$ cat config.mk
export PLATFORM = asap7
export DESIGN_NAME = rgb2yuv_seq
export DESIGN_NICKNAME = d
export VERILOG_FILES = /design/src/rtl/rgb2yuv_pkg.sv /design/src/rtl/rgb2yuv_seq_mult.sv /design/src/rtl/rgb2yuv_seq.sv
export SDC_FILE = /design/constraint.sdc
export NUM_CORES = 1
export LEC_CHECK = 0
export BUFFER_PORTS_ARGS = -buffer_cell BUFx2_ASAP7_75t_R
export CORE_MARGIN = 1
export CORE_UTILIZATION = 30
export CORNER = WC
export CTS_CLUSTER_SIZE = 30
export DETAILED_ROUTE_END_ITERATION = 8
export PLACE_DENSITY_LB_ADDON = 0.15
export SETUP_SLACK_MARGIN = 5.0
export SKIP_CTS_REPAIR_TIMING = 1
export SLEW_MARGIN = 15
export SYNTH_ARGS = -nofsm -noshare
export SYNTH_HDL_FRONTEND = slang
export SYNTH_SLANG_ARGS = --single-unit
$ cat constraint.sdc
# times in ps, capacitances in fF
create_clock -name clk -period 1470 [get_ports clk]
set_input_delay 220.5 -clock clk [delete_from_list [all_inputs] [get_ports clk]]
set_output_delay 220.5 -clock clk [all_outputs]
set_load 1 [all_outputs]
$ cat src/rtl/rgb2yuv_pkg.sv
// Shared constants, state encoding and the scale/clamp helper for the
// time-shared RGB->YUV332 converter.
package rgb2yuv_pkg;

    localparam int Q       = 7;   // coefficient fraction bits (value/128)
    localparam int N_STEPS = 9;   // products per pixel
    localparam int ACC_W   = 20;  // signed accumulator width

    // Signed Q7 coefficients in step order: Y(R,G,B), U(R,G,B), V(R,G,B).
    localparam logic signed [17:0] COEF [0:8] = '{
        18'sd38,  18'sd75,  18'sd15,
        -18'sd22, -18'sd42, 18'sd64,
        18'sd64,  -18'sd54, -18'sd10
    };

    typedef enum logic [1:0] {
        IDLE  = 2'd0,
        MUL   = 2'd1,
        DRAIN = 2'd2,
        PACK  = 2'd3
    } state_e;

    // Drop the fraction (floor), optionally re-centre chroma by +512, clamp to 10 bits.
    function automatic logic [9:0] scale_clamp(input logic signed [ACC_W-1:0] acc,
                                               input logic add_offset);
        logic signed [ACC_W-1:0] v;
        logic [9:0]              r;
        v = (acc >>> Q) + (add_offset ? 20'sd512 : 20'sd0);
        if (v < 20'sd0) begin
            r = 10'd0;
        end else if (v > 20'sd1023) begin
            r = 10'd1023;
        end else begin
            r = v[9:0];
        end
        return r;
    endfunction

endpackage

$ cat src/rtl/rgb2yuv_seq_mult.sv
// Registered 18x18 signed multiplier with a fixed one-cycle latency.
// Ports: clk, reset_n (async active-low), a/b signed operands, p registered product.
module mult18_reg (
    input  logic        clk,
    input  logic        reset_n,
    input  logic [17:0] a,
    input  logic [17:0] b,
    output logic [35:0] p
);

    logic [35:0] p_d;
    logic [35:0] p_q;

    // Full-precision signed product of the current operands.
    always_comb begin
        p_d = 36'($signed(a) * $signed(b));
    end

    // Product register.
    always_ff @(posedge clk or negedge reset_n) begin
        if (!reset_n) begin
            p_q <= 36'd0;
        end else begin
            p_q <= p_d;
        end
    end

    assign p = p_q;

endmodule

$ cat src/rtl/rgb2yuv_seq.sv
// Sequenced RGB->YUV332 converter sharing one registered multiplier across the
// nine coefficient products of a pixel; one pixel per 11 clocks.
// Ports: clk, reset_n (async active-low), rgb30/wr_en_i pixel input,
// ready_o acceptance flag, yuv332/wr_en_o result strobe, overflow_o sticky drop flag.
module rgb2yuv_seq
    import rgb2yuv_pkg::*;
(
    input  logic        clk,
    input  logic        reset_n,
    input  logic [29:0] rgb30,
    input  logic        wr_en_i,
    output logic        ready_o,
    output logic [7:0]  yuv332,
    output logic        wr_en_o,
    output logic        overflow_o
);

    state_e                  state_q, state_d;
    logic [3:0]              step_q, step_d;
    logic [29:0]             pix_q, pix_d;
    logic signed [ACC_W-1:0] acc_y_q, acc_y_d, acc_u_q, acc_u_d, acc_v_q, acc_v_d;
    logic                    tag_vld_q, tag_vld_d;
    logic [1:0]              tag_ch_q, tag_ch_d;
    logic [7:0]              yuv_q, yuv_d;
    logic                    wr_en_q, wr_en_d;
    logic                    ovf_q, ovf_d;
    logic                    ready_q, ready_d;

    logic                    accept_s;
    logic [1:0]              ch_s;
    logic [17:0]             a_s;
    logic [17:0]             b_s;
    logic [35:0]             p_s;
    logic signed [ACC_W-1:0] prod_s;
    logic [9:0]              y_s, u_s, v_s;

    mult18_reg u_mult (
        .clk     (clk),
        .reset_n (reset_n),
        .a       (a_s),
        .b       (b_s),
        .p       (p_s)
    );

    // Operand selection for the current step: channel = step/3, component = step%3.
    always_comb begin
        ch_s = 2'd0;
        a_s  = 18'd0;
        b_s  = 18'd0;
        case (step_q)
            4'd0: begin ch_s = 2'd0; a_s = {8'b0, pix_q[29:20]}; b_s = COEF[0]; end
            4'd1: begin ch_s = 2'd0; a_s = {8'b0, pix_q[19:10]}; b_s = COEF[1]; end
            4'd2: begin ch_s = 2'd0; a_s = {8'b0, pix_q[9:0]};   b_s = COEF[2]; end
            4'd3: begin ch_s = 2'd1; a_s = {8'b0, pix_q[29:20]}; b_s = COEF[3]; end
            4'd4: begin ch_s = 2'd1; a_s = {8'b0, pix_q[19:10]}; b_s = COEF[4]; end
            4'd5: begin ch_s = 2'd1; a_s = {8'b0, pix_q[9:0]};   b_s = COEF[5]; end
            4'd6: begin ch_s = 2'd2; a_s = {8'b0, pix_q[29:20]}; b_s = COEF[6]; end
            4'd7: begin ch_s = 2'd2; a_s = {8'b0, pix_q[19:10]}; b_s = COEF[7]; end
            4'd8: begin ch_s = 2'd2; a_s = {8'b0, pix_q[9:0]};   b_s = COEF[8]; end
            default: begin ch_s = 2'd0; a_s = 18'd0; b_s = 18'd0; end
        endcase
    end

    // Next-state, accumulation and output formation.
    always_comb begin
        state_d   = state_q;
        step_d    = step_q;
        pix_d     = pix_q;
        acc_y_d   = acc_y_q;
        acc_u_d   = acc_u_q;
        acc_v_d   = acc_v_q;
        yuv_d     = yuv_q;
        wr_en_d   = 1'b0;
        ovf_d     = ovf_q;
        tag_vld_d = (state_q == MUL);
        tag_ch_d  = ch_s;
        accept_s  = wr_en_i & ready_q;
        prod_s    = $signed(p_s[ACC_W-1:0]);
        y_s       = scale_clamp(acc_y_q, 1'b0);
        u_s       = scale_clamp(acc_u_q, 1'b1);
        v_s       = scale_clamp(acc_v_q, 1'b1);

        // A strobe while busy is dropped; the in-flight pixel is untouched.
        if (wr_en_i && !ready_q) begin
            ovf_d = 1'b1;
        end else begin
            ovf_d = ovf_q;
        end

        // Product registered last cycle lands in its channel one cycle after issue.
        if (tag_vld_q) begin
            case (tag_ch_q)
                2'd0:    acc_y_d = acc_y_q + prod_s;
                2'd1:    acc_u_d = acc_u_q + prod_s;
                2'd2:    acc_v_d = acc_v_q + prod_s;
                default: acc_y_d = acc_y_q;
            endcase
        end else begin
            acc_y_d = acc_y_q;
        end

        case (state_q)
            IDLE: begin
                if (accept_s) begin
                    state_d = MUL;
                end else begin
                    state_d = IDLE;
                end
            end
            MUL: begin
                if (step_q == 4'd8) begin
                    state_d = DRAIN;
                end else begin
                    step_d = step_q + 4'd1;
                end
            end
            DRAIN: begin
                state_d = PACK;
            end
            PACK: begin
                yuv_d   = {y_s[9:7], u_s[9:7], v_s[9:8]};
                wr_en_d = 1'b1;
                // Accepting here keeps the sustained rate at one pixel per 11 clocks.
                if (accept_s) begin
                    state_d = MUL;
                end else begin
                    state_d = IDLE;
                end
            end
            default: begin
                state_d = IDLE;
            end
        endcase

        if (accept_s) begin
            pix_d   = rgb30;
            step_d  = 4'd0;
            acc_y_d = '0;
            acc_u_d = '0;
            acc_v_d = '0;
        end else begin
            pix_d = pix_q;
        end

        ready_d = (state_d == IDLE) || (state_d == PACK);
    end

    // State, datapath and output registers.
    always_ff @(posedge clk or negedge reset_n) begin
        if (!reset_n) begin
            state_q   <= IDLE;
            step_q    <= 4'd0;
            pix_q     <= 30'd0;
            acc_y_q   <= '0;
            acc_u_q   <= '0;
            acc_v_q   <= '0;
            tag_vld_q <= 1'b0;
            tag_ch_q  <= 2'd0;
            yuv_q     <= 8'd0;
            wr_en_q   <= 1'b0;
            ovf_q     <= 1'b0;
            ready_q   <= 1'b1;
        end else begin
            state_q   <= state_d;
            step_q    <= step_d;
            pix_q     <= pix_d;
            acc_y_q   <= acc_y_d;
            acc_u_q   <= acc_u_d;
            acc_v_q   <= acc_v_d;
            tag_vld_q <= tag_vld_d;
            tag_ch_q  <= tag_ch_d;
            yuv_q     <= yuv_d;
            wr_en_q   <= wr_en_d;
            ovf_q     <= ovf_d;
            ready_q   <= ready_d;
        end
    end

    assign ready_o    = ready_q;
    assign yuv332     = yuv_q;
    assign wr_en_o    = wr_en_q;
    assign overflow_o = ovf_q;

endmodule

Yosys cells after proc, flatten, opt, wreduce, memory -nomap -nowiden. Cells that the tools add are included.

Shift-type cells: 0. Reductions and logical operators: 23. Equal/unequal tests: 15. $mul: 1. Div/mod/pow operators: 0. Magnitude comparators: 6. Add/subtract/negate cells: 6. Muxes and demuxes: 25. Bitwise operators: 1.

Operators with widths (number): 2-to-1 mux 20 bit (9); case mux 18 bit (8 select lines) (1); adder 20 bit (3); 2-to-1 mux 10 bit (6); case mux 10 bit (3 select lines) (1); adder 13 x 11 -> 14 bit (second input constant) (2); > comparator 14 x 11 -> 1 bit (second input constant) (2); less-than comparator 14 x 1 -> 1 bit (second input constant) (2); multiplier 11 x 18 -> 20 bit (1); equality test 4 x 3 -> 1 bit (second input constant) (4); OR reduction 3 bit (5); > comparator 13 x 11 -> 1 bit (second input constant) (1); less-than comparator 13 x 1 -> 1 bit (second input constant) (1); 2-to-1 mux 4 bit (3); nonzero test 2 bit (5); equality test 2 bit (second input constant) (4); equality test 4 x 2 -> 1 bit (second input constant) (2); AND reduction 2 bit (4); zero test 2 bit (3); case mux 2 bit (3 select lines) (1); adder 4 x 1 -> 4 bit (second input constant) (1); equality test 2 x 1 -> 1 bit (second input constant) (2); equality test 4 x 1 -> 1 bit (second input constant) (1); equality test 4 bit (second input constant) (1); other kinds (10) (12).

Latch bits: 0. Output and inout bits: 11. Memories: 0. Bits in writable memories: 0. Flip-flop bits (word level): 130. Bits in read-only memories: 0. Word-level logic and storage cells: 90.

Longest topological paths before layout. Gate-level depths: netlist (run 1).

Depth in word-level cells: 5. Gate-level depth with buffers: 29. Mapped depth without buffers: 26.

By module. From an unflattened synthesis (run 1), not the netlist that was laid out.

Cell total of the unflattened synthesis: 2822. Area, all modules: 330.033 um2.

Modules (own cells, without submodules): mult18_reg (area an instance 185.880 um2, instances 1, cells each 1669, seq. area each 13.647 um2); rgb2yuv_seq (area an instance 144.152 um2, instances 1, cells each 1153, seq. area each 41.699 um2).

Worst setup path after synthesis (run 1). No wires, ideal clock.

Path type: register to register. Start point: reg step_q[2]. End point: reg u_mult.p_q[18] (netlist: u_mult.p[18]). Required time: 1435.5 ps. Path slack: 105.5 ps. Buffers on the path: 3. Arrival time: 1330.0 ps. Cell stages (with the launch flop): 28. Cells stage by stage: DFFASRHQNx1 -> XOR2x2 -> AO21x1 -> NAND2x1 -> BUFx3 -> OAI22x1 -> OR2x2 -> BUFx2 -> AO32x1 -> AND3x1 -> BUFx2 -> NOR2x1 -> FAx1 -> XOR2x2 -> FAx1 -> INVx1 -> FAx1 -> INVx1 -> FAx1 -> MAJx2 -> OA221x2 -> OA22x2 -> OA22x2 -> OR3x1 -> OR2x2 -> NAND2x1 -> AND3x1 -> AO211x2.

Cells in the longest elaborated chain, start to end: 4.

Ends and longest elaborated chain: from (decl) (line rgb2yuv_seq.sv:19) `logic [3:0] step_q, step_d;`; from (signal assigned) (line rgb2yuv_seq.sv:165) `step_q <= step_d;`; equality test 4 x 3 -> 1 bit (tied with other cells) (line rgb2yuv_seq.sv:50) `case (step_q)`; OR reduction 2 bit (no source line) or OR reduction 3 bit (tied branches); case mux 18 bit (8 select lines) or case mux 10 bit (3 select lines) (tied branches) (line rgb2yuv_seq.sv:50); multiplier 11 x 18 -> 20 bit (*) (line rgb2yuv_seq_mult.sv:16) `p_d = 36'($signed(a) * $signed(b));`; via u_mult.p_d[18] (line rgb2yuv_seq_mult.sv:11) `logic [35:0] p_d;`; to (signal assigned) (line rgb2yuv_seq_mult.sv:24) `p_q <= p_d;`; to (decl) (line rgb2yuv_seq_mult.sv:12) `logic [35:0] p_q;`.

The timed path passes the listed nets; every way through them passes the cells marked *. A chain may end at the register's enable or synchronous reset.

Final worst setup path (run 1). Same ends and word-level chain as after synthesis.

==> results of run 1 <==
## metal layers
layer | up-vias | track usage | wire length, um
M7 | - | 0 | 0
M6 | 0 | 0 | 0
M5 | 0 | 0.0151 | 62
M4 | 53 | 0.0165 | 158
M3 | 329 | 0.137 | 1930
M2 | 6984 | 0.153 | 1550
M1 | 4409 | - | -
## sequential cells by signal (all words and copies together), names as in the netlist
register,cells
u_mult.p,20
tag_ch_q,2
pix_q,30
state_q,2
acc_y_q,20
acc_v_q,20
overflow_o,1
step_q,4
wr_en_o,1
yuv332,8
tag_vld_q,1
ready_o,1
acc_u_q,20
## cells in the final DEF, fill, tap and decap left out, types with 43 or more instances in the layout
| cell | n |
|---|---|
| AND2x2 | 76 |
| AND3x1 | 61 |
| AO21x1 | 77 |
| BUFx2 | 77 |
| DFFASRHQNx1 | 130 |
| FAx1 | 73 |
| INVx1 | 165 |
| MAJx2 | 47 |
| NAND2x1 | 69 |
| NOR2x1 | 43 |
| OR3x1 | 53 |
| TIEHIx1 | 130 |
| XNOR2x2 | 79 |
## logic make-up after synthesis
| logic type | share of synthesized area |
|---|---|
| compound gates | 0.205 |
| xor+xnor | 0.119 |
| fa+ha+maj | 0.119 |
| buf+inv | 0.0849 |
| flops | 0.278 |
| other cells | 0.000247 |
| simple gates | 0.194 |
## critical path, stage by stage (launching register included)
cell and delay (ps):
DFFASRHQNx1 123, BUFx2 62, XOR2x2 73, AO21x1 40
AO21x1 74, AND2x2 56, FAx1 71, BUFx3 40
NOR2x1 22, FAx1 65, INVx1 26, FAx1 56
INVx1 27, FAx1 79, INVx1 30, FAx1 42
INVx1 32, FAx1 43, MAJx2 63, OA221x2 53
OA22x2 40, OA22x2 48, OR3x1 50, OR2x2 45
NAND2x1 22, AND3x1 39, AO211x2 39
## cell type report
| cell class | instances | area, sq um | area share |
|---|---|---|---|
| inverter | 166 | 7.28 | 0.0374 |
| sequential | 130 | 49.3 | 0.253 |
| timing repair buffer | 87 | 6.65 | 0.0342 |
| tie | 130 | 5.69 | 0.0292 |
| multi-input combinational | 935 | 113 | 0.581 |
| clock inverter | 9 | 1.04 | 0.00532 |
| tap | 178 | 5.19 | 0.0267 |
| clock buffer | 23 | 6.34 | 0.0326 |
## final timing paths
check	slack (ps)	from	endpoint	cells past startpoint
worst max-delay path	67	step_q[2]	u_mult.p[18]	26
worst min-delay path	85	yuv332[3]	yuv332[3]	1
worst max register to register	67	step_q[2]	u_mult.p[18]	26
worst min register to register	85	yuv332[3]	yuv332[3]	1
max in group asynchronous	1107	reset_n	ready_o	2
min in group asynchronous	126	reset_n	yuv332[5]	1
## stage by stage
stage	std cells	hold WS [ps]
final	1658	85.1
after global routing	1658	88.1
after CTS	1643	85.3
after detailed placement	1611	85.3
after global placement	1611	84.3
after floorplan	1460	80.7
==> run_results.csv, run 1 <==
group,metric,value,unit
status,status,"complete, no violations",
floorplan,ios,44,
floorplan,die_x,26.3,um
global_route,grt_start_max_net_pins,77,
detailed_routing,ant_nets,0,
detailed_routing,wl_per_cell,2.23,um
global_route,grt_first_pass_wirelength,5830,um
sta,finalClockSkew,10.0,ps
sta,relSlewSlack,0.256,
floorplan,die_h,26.3,um
final_layout,fillers,2807,
detailed_routing,num_vias,11800,
synthesis,yosys_warnings,1,
setup_path,cp-start-kind,"flop",
floorplan,start_util,0.304,
sta,setup_viol,0,
sta,finalCriticalPeriod,1403,ps
placement,post-place-ws,19.6,ps
sta,period_share,0.954,
final_layout,finalInstanceArea,194,sq um
detailed_routing,drt_wl_total,3700,um
synthesis,synth_seq_cells,130,
synthesis,synthCells,1331,
cts,clk_pin_slew,19,ps
global_route,grt_pass1_vias,11000,
sta,max_freq,713,MHz
floorplan,fp.coreArea,583,sq um
cts,clockBufferDepth,2,
synthesis,yosysMostFrequentCell,"INVx1",
sta,rsz0062_at_grt,"false",
detailed_routing,drt_iter0_markers,340,
placement,gp_congestion,0.558,
floorplan,row_count,89,
setup_path,worst-path-max-fanout,8,
final_layout,drive_gt1_frac,0.337,
cts,cts-root-buf,"BUFx8",
sta,setup_slack,67.4,ps
cts,clk_latency,119,ps
final_layout,area_growth,9.74,%
synthesis,avgSynthCellArea,0.133,sq um
global_route,grt_usage,0.0664,
synthesis,yosysTopAreaCell,"DFFASRHQNx1",
detailed_routing,vias_per_cell,7.10,
detailed_routing,dr.pass1.iters,3,
sta,finalHoldViolCount,0,
synthesis,synthArstFlopShare,1.00,
setup_path,required,1553,ps
job,cap_violations,0,
sta,tightestPinTransition,238,ps
synthesis,synth.area.top_cells,"DFFASRHQNx1 (28%), FAx1 (8.4%), XNOR2x2 (7.1%), INVx1 (4.1%), AO21x1 (3.8%)",
sta,slew_violations,0,
min_path,min_path_type,"reg -> reg",
detailed_routing,post-route-drc-count,0,
final_layout,final_util,0.334,
final_layout,n_antenna_cell,0,
synthesis,yosysUniqueCellTypes,46,
synthesis,synth_common_cells,"INVx1 (165), DFFASRHQNx1 (130), BUFx2 (83), XNOR2x2 (79), AO21x1 (77)",
placement,io_buffers,43,
final_layout,layout.nets,1573,
synthesis,post-synth-top-area-fraction,0.278,
placement,dp_hpwl,2810,um
setup_path,path_class,"reg -> reg",
synthesis,yosysSeqAreaShare,0.278,
cts,cts_tree,"built",
cts,clock-sinks,130,
synthesis,netlist_area,177,sq um
setup_path,cp.arrival,1485,ps
synthesis,synthFlopType,"DFFASRHQNx1",
floorplan,die-area,692,sq um
cts,numCtsBuffers,17,
placement,dpl_cell_area,186,sq um
global_route,grt_overflow,0,
setup_path,cp-end-kind,"flop",
sta,setup_tns,0,ps
cts,ctsHtreeMaxLevel,4,
Power of run 1 is not shown: default switching activity piles up to over one toggle a cycle in this logic, so the estimate is an artifact.
==> run 2, diff against run 1 <==
--- a/config.mk
+++ b/config.mk
@@ -11,7 +11,7 @@
 export CORNER = WC
 export CTS_CLUSTER_SIZE = 30
 export DETAILED_ROUTE_END_ITERATION = 8
-export PLACE_DENSITY_LB_ADDON = 0.15
+export PLACE_DENSITY = 0.55
 export SETUP_SLACK_MARGIN = 5.0
 export SKIP_CTS_REPAIR_TIMING = 1
 export SLEW_MARGIN = 15
==> run 2 against run 1 <==
Against the previous run: hold slack got worse by 0.77 ps; count of clock-buffer cells in the layout fell by 2; via count rose by 1.1%; critical path depth down 1; non-clock buffer count grew 3; die area unchanged; wire length shrank 6.5%; clock skew grew 1.0 ps; setup slack worse by 14 ps; global-route usage shrank 0.50 points; highest routed layer unchanged.
==> run_results.csv, run 2 (synthesis gave the netlist of run 1 again) <==
group,metric,value,unit
sta,period_share,0.964,
setup_path,rr_startpoint,"step_q[2]",
final_layout,layout.nets,1576,
setup_path,rrSetupSlack,53,ps
final_layout,fillers,2711,
setup_path,slowest_stage,"DFFASRHQNx1",
floorplan,die_x,26.3,um
placement,gp_congestion,0.564,
sta,setup_viol,0,
cts,numCtsBuffers,17,
final_layout,largest-register,"pix_q",
floorplan,row_count,89,
setup_path,worst-path-max-fanout,11,
floorplan,die-area,692,sq um
setup_path,required,1550,ps
detailed_routing,route.m4.wl,204,um
setup_path,cp-start-kind,"flop",
min_path,hold_start,"yuv332[2]",
detailed_routing,wirelength_m2,1430,um
final_layout,drive_gt1_frac,0.337,
sta,setup_tns,0,ps
cts,clk_latency,117,ps
min_path,whs_path_depth,1,
global_route,grt_overflow,0,
setup_path,cp-end-kind,"flop",
floorplan,start_util,0.304,
cts,ctsHtreeMaxLevel,4,
placement,dp_hpwl,2620,um
sta,finalHoldViolCount,0,
min_path,min_path_type,"reg -> reg",
detailed_routing,post-route-drc-count,0,
job,cap_violations,0,
setup_path,crit_path_max_incr_delay,121,ps
global_route,grt_pass1_vias,10800,
final_layout,area_growth,9.70,%
setup_path,path_class,"reg -> reg",
floorplan,die_h,26.3,um
detailed_routing,ant_nets,0,
detailed_routing,num_vias,11900,
final_layout,final_common_cell,"INVx1",
placement,io_buffers,43,
cts,clock-sinks,130,
detailed_routing,m3_length,1770,um
sta,tightestPinTransition,238,ps
setup_path,ff2ff_path_depth,25,
floorplan,fp.coreArea,583,sq um
min_path,whs_endpoint,"yuv332[2]",
global_route,grt_start_max_net_pins,65,
final_layout,largest_reg_flops,30,
sta,finalClockSkew,11.0,ps
global_route,grt_usage,0.0614,
sta,max_freq,706,MHz
sta,relSlewSlack,0.258,
detailed_routing,drt_iter0_markers,374,
cts,cts-root-buf,"BUFx8",
final_layout,n_antenna_cell,0,
detailed_routing,drt_wl_total,3470,um
final_layout,layout_common_cells,"INVx1 (165), DFFASRHQNx1 (130), TIEHIx1 (130)",
cts,cts_tree,"built",
detailed_routing,dr.pass1.iters,4,
cts,clk_pin_slew,21,ps
setup_path,reg2reg_to,"u_mult.p[18]",
sta,finalCriticalPeriod,1417,ps
global_route,grt_first_pass_wirelength,5560,um
status,status,"complete, no violations",
sta,rsz0062_at_grt,"false",
cts,clockBufferDepth,2,
sta,slew_violations,0,
detailed_routing,vias_per_cell,7.17,
setup_path,cp.arrival,1496,ps
floorplan,ios,44,
detailed_routing,wl_per_cell,2.09,um
==> run 2: changes by cell type in the layout (fill, tap and decap cells not counted), sizes merged <==
| cell | previous run | this run |
|---|---|---|
| INV | 174 | 176 |
| CKINVDC | 1 | 0 |
| BUF | 110 | 111 |
==> run 2: metrics by stage <==
step                cells  area (sq um)  hold slack, ps  utilization  setup WS [ps]
detailed placement   1605           185            84.7        0.318           14.0
floorplan            1460           183            80.7            -            105
finish               1660           194            84.3        0.334           53.4
CTS                  1636           192            84.7        0.330           4.79
global placement     1605           185            84.0        0.318           30.8
global route         1660           194            88.4        0.334          0.130
==> run 2: metal layers <==
| metal | vias to the layer above | GRT usage | share of wire |
|---|---|---|---|
| M4 | 43 | 0.0141 | 0.059 |
| M1 | 4418 | - | - |
| M6 | 0 | 0 | 0 |
| M5 | 0 | 0.0135 | 0.018 |
| M2 | 6989 | 0.146 | 0.41 |
| M3 | 455 | 0.125 | 0.51 |
| M7 | - | 0 | 0 |
==> run 2: critical path: cells and delay by family, from the launching register on <==
| family | cells | cell delay (ps) |
|---|---|---|
| compound gates | 8 | 365 |
| simple gates | 7 | 337 |
| buf+inv | 6 | 232 |
| flops | 1 | 121 |
| fa+ha+maj | 4 | 318 |
==> run 2: area by class of cell <==
type / instances / area [sq um] / share of cell area
Multi-Input combinational cell: 935 / 113 / 0.582
Tap cell: 178 / 5.19 / 0.0267
Tie cell: 130 / 5.69 / 0.0292
Clock inverter: 10 / 0.919 / 0.00472
Inverter: 166 / 7.28 / 0.0374
Clock buffer: 21 / 6.04 / 0.0310
Sequential cell: 130 / 49.3 / 0.253
Timing Repair Buffer: 90 / 6.97 / 0.0358
==> run 2: worst max path at each step <==
| stage | start | endpoint | cells after the start |
|---|---|---|---|
| final | step_q[2] | u_mult.p[18] | 25 |
| after global routing | step_q[2] | u_mult.p[18] | 24 |
| after CTS | step_q[0] | u_mult.p[18] | 24 |
| after detailed placement | step_q[0] | u_mult.p[18] | 24 |
| after global placement | step_q[0] | u_mult.p[18] | 24 |
| after floorplan | step_q[2] | u_mult.p[18] | 27 |
Power of run 2 is left out for the same reason.
==> run 3, diff against run 2 <==
==> constraint.sdc (replaced) <==
# times in ps, capacitances in fF
create_clock -name clk -period 1798 [get_ports clk]
set_input_delay 269.7 -clock clk [delete_from_list [all_inputs] [get_ports clk]]
set_output_delay 269.7 -clock clk [all_outputs]
set_load 1 [all_outputs]
==> run 3 against run 2 <==
Against the previous run: die area unchanged; critical endpoint unchanged; first-iteration DRC count down 2.4%; clock skew down 2.1 ps.
==> run_results.csv, run 3 (synthesis gave the netlist of run 1 again) <==
group,metric,value,unit
min_path,min_path_type,"reg -> reg",
setup_path,reg2reg_to,"u_mult.p[18]",
detailed_routing,wl_per_cell,2.12,um
sta,rsz0062_at_grt,"false",
floorplan,die_h,26.3,um
final_layout,largest_reg_flops,30,
global_route,grt_first_pass_wirelength,5550,um
final_layout,largest-register,"pix_q",
sta,max_freq,652,MHz
setup_path,crit_start,"step_q[3]",
cts,clockBufferDepth,2,
detailed_routing,m3_length,1720,um
detailed_routing,ant_nets,0,
setup_path,required,1879,ps
final_layout,drive_gt1_frac,0.320,
setup_path,rr_startpoint,"step_q[3]",
final_layout,layout.nets,1539,
cts,clock-sinks,130,
cts,clk_latency,117,ps
global_route,grt_usage,0.0615,
detailed_routing,wirelength_m2,1410,um
min_path,whs_path_depth,1,
status,status,"complete, no violations",
setup_path,cp.arrival,1615,ps
final_layout,layout_common_cells,"INVx1 (165), DFFASRHQNx1 (130), TIEHIx1 (130)",
floorplan,start_util,0.304,
cts,cts_tree,"built",
global_route,grt_overflow,0,
setup_path,cp-start-kind,"flop",
sta,setup_tns,0,ps
setup_path,worst-path-max-fanout,14,
setup_path,ff2ff_path_depth,23,
sta,setup_viol,0,
placement,io_buffers,43,
final_layout,final_common_cell,"INVx1",
detailed_routing,route.m4.wl,240,um
setup_path,cp-end-kind,"flop",
sta,finalHoldViolCount,0,
placement,gp_congestion,0.568,
detailed_routing,drt_wl_total,3450,um
detailed_routing,vias_per_cell,7.19,
floorplan,row_count,89,
floorplan,die-area,692,sq um
detailed_routing,num_vias,11700,
placement,dp_hpwl,2580,um
global_route,grt_start_max_net_pins,65,
final_layout,fillers,2692,
sta,slew_violations,0,
floorplan,die_x,26.3,um
setup_path,crit_end,"u_mult.p[18]",
detailed_routing,post-route-drc-count,0,
cts,numCtsBuffers,17,
detailed_routing,drt_iter0_markers,365,
detailed_routing,dr.pass1.iters,5,
floorplan,fp.coreArea,583,sq um
floorplan,ios,44,
setup_path,rrSetupSlack,264,ps
setup_path,path_class,"reg -> reg",
final_layout,n_antenna_cell,0,
cts,cts-root-buf,"BUFx8",
global_route,grt_pass1_vias,10800,
cts,ctsHtreeMaxLevel,4,
sta,finalClockSkew,8.88,ps
job,cap_violations,0,
sta,relSlewSlack,0.232,
sta,finalCriticalPeriod,1534,ps
sta,period_share,0.853,
sta,tightestPinTransition,246,ps
final_layout,area_growth,8.16,%
cts,clk_pin_slew,19,ps
[run 3: worst min-delay path by stage]
stage,start,to,slack (ps)
2_1_floorplan,yuv332[2],yuv332[2],81
3_3_place_gp,yuv332[2],yuv332[2],84
3_5_place_dp,yuv332[0],yuv332[0],84
4_1_cts,yuv332[0],yuv332[0],86
5_1_grt,yuv332[0],yuv332[0],87
6_report,yuv332[2],yuv332[2],86
[run 3: layer usage]
metal / share of wire / GRT usage
M6: 0 / 0
M5: 0.023 / 0.0136
M7: 0 / 0
M4: 0.070 / 0.0173
M2: 0.41 / 0.145
M3: 0.50 / 0.123
[run 3: critical path, cell delays in order (launching register included)]
cell and delay [ps]:
DFFASRHQNx1 154, INVx1 60, OR3x1 54, AO21x1 71, AND2x2 65, OAI21x1 94
NAND2x1 53, INVx1 119, FAx1 95, INVx1 33, FAx1 58, INVx1 29
FAx1 116, INVx1 38, FAx1 49, MAJx2 61, OA221x2 53, OA22x2 41
OA22x2 48, OR3x1 51, OR2x2 46, NAND2x1 22, AND3x1 38, AO211x2 39
[run 3: area by class of cell]
type | count | area, sq um | share of cell area
Multi-Input combinational cell | 935 | 113 | 0.589
Sequential cell | 130 | 49.3 | 0.257
Inverter | 166 | 7.28 | 0.0380
Clock buffer | 23 | 6.31 | 0.0329
Tie cell | 130 | 5.69 | 0.0297
Tap cell | 178 | 5.19 | 0.0271
Timing Repair Buffer | 53 | 4.05 | 0.0211
Clock inverter | 9 | 1.04 | 0.00540
[run 3: stage by stage]
stage	std cells	instance area, sq um	hold WS, ps	worst slack, ps	util
floorplan	1460	183	80.7	433	-
global placement	1592	184	84.3	282	0.316
detailed placement	1592	184	83.8	270	0.316
CTS	1624	192	85.5	261	0.329
global route	1624	192	86.6	193	0.329
finish	1624	192	86.1	264	0.329
Power of run 3 is left out for the same reason.
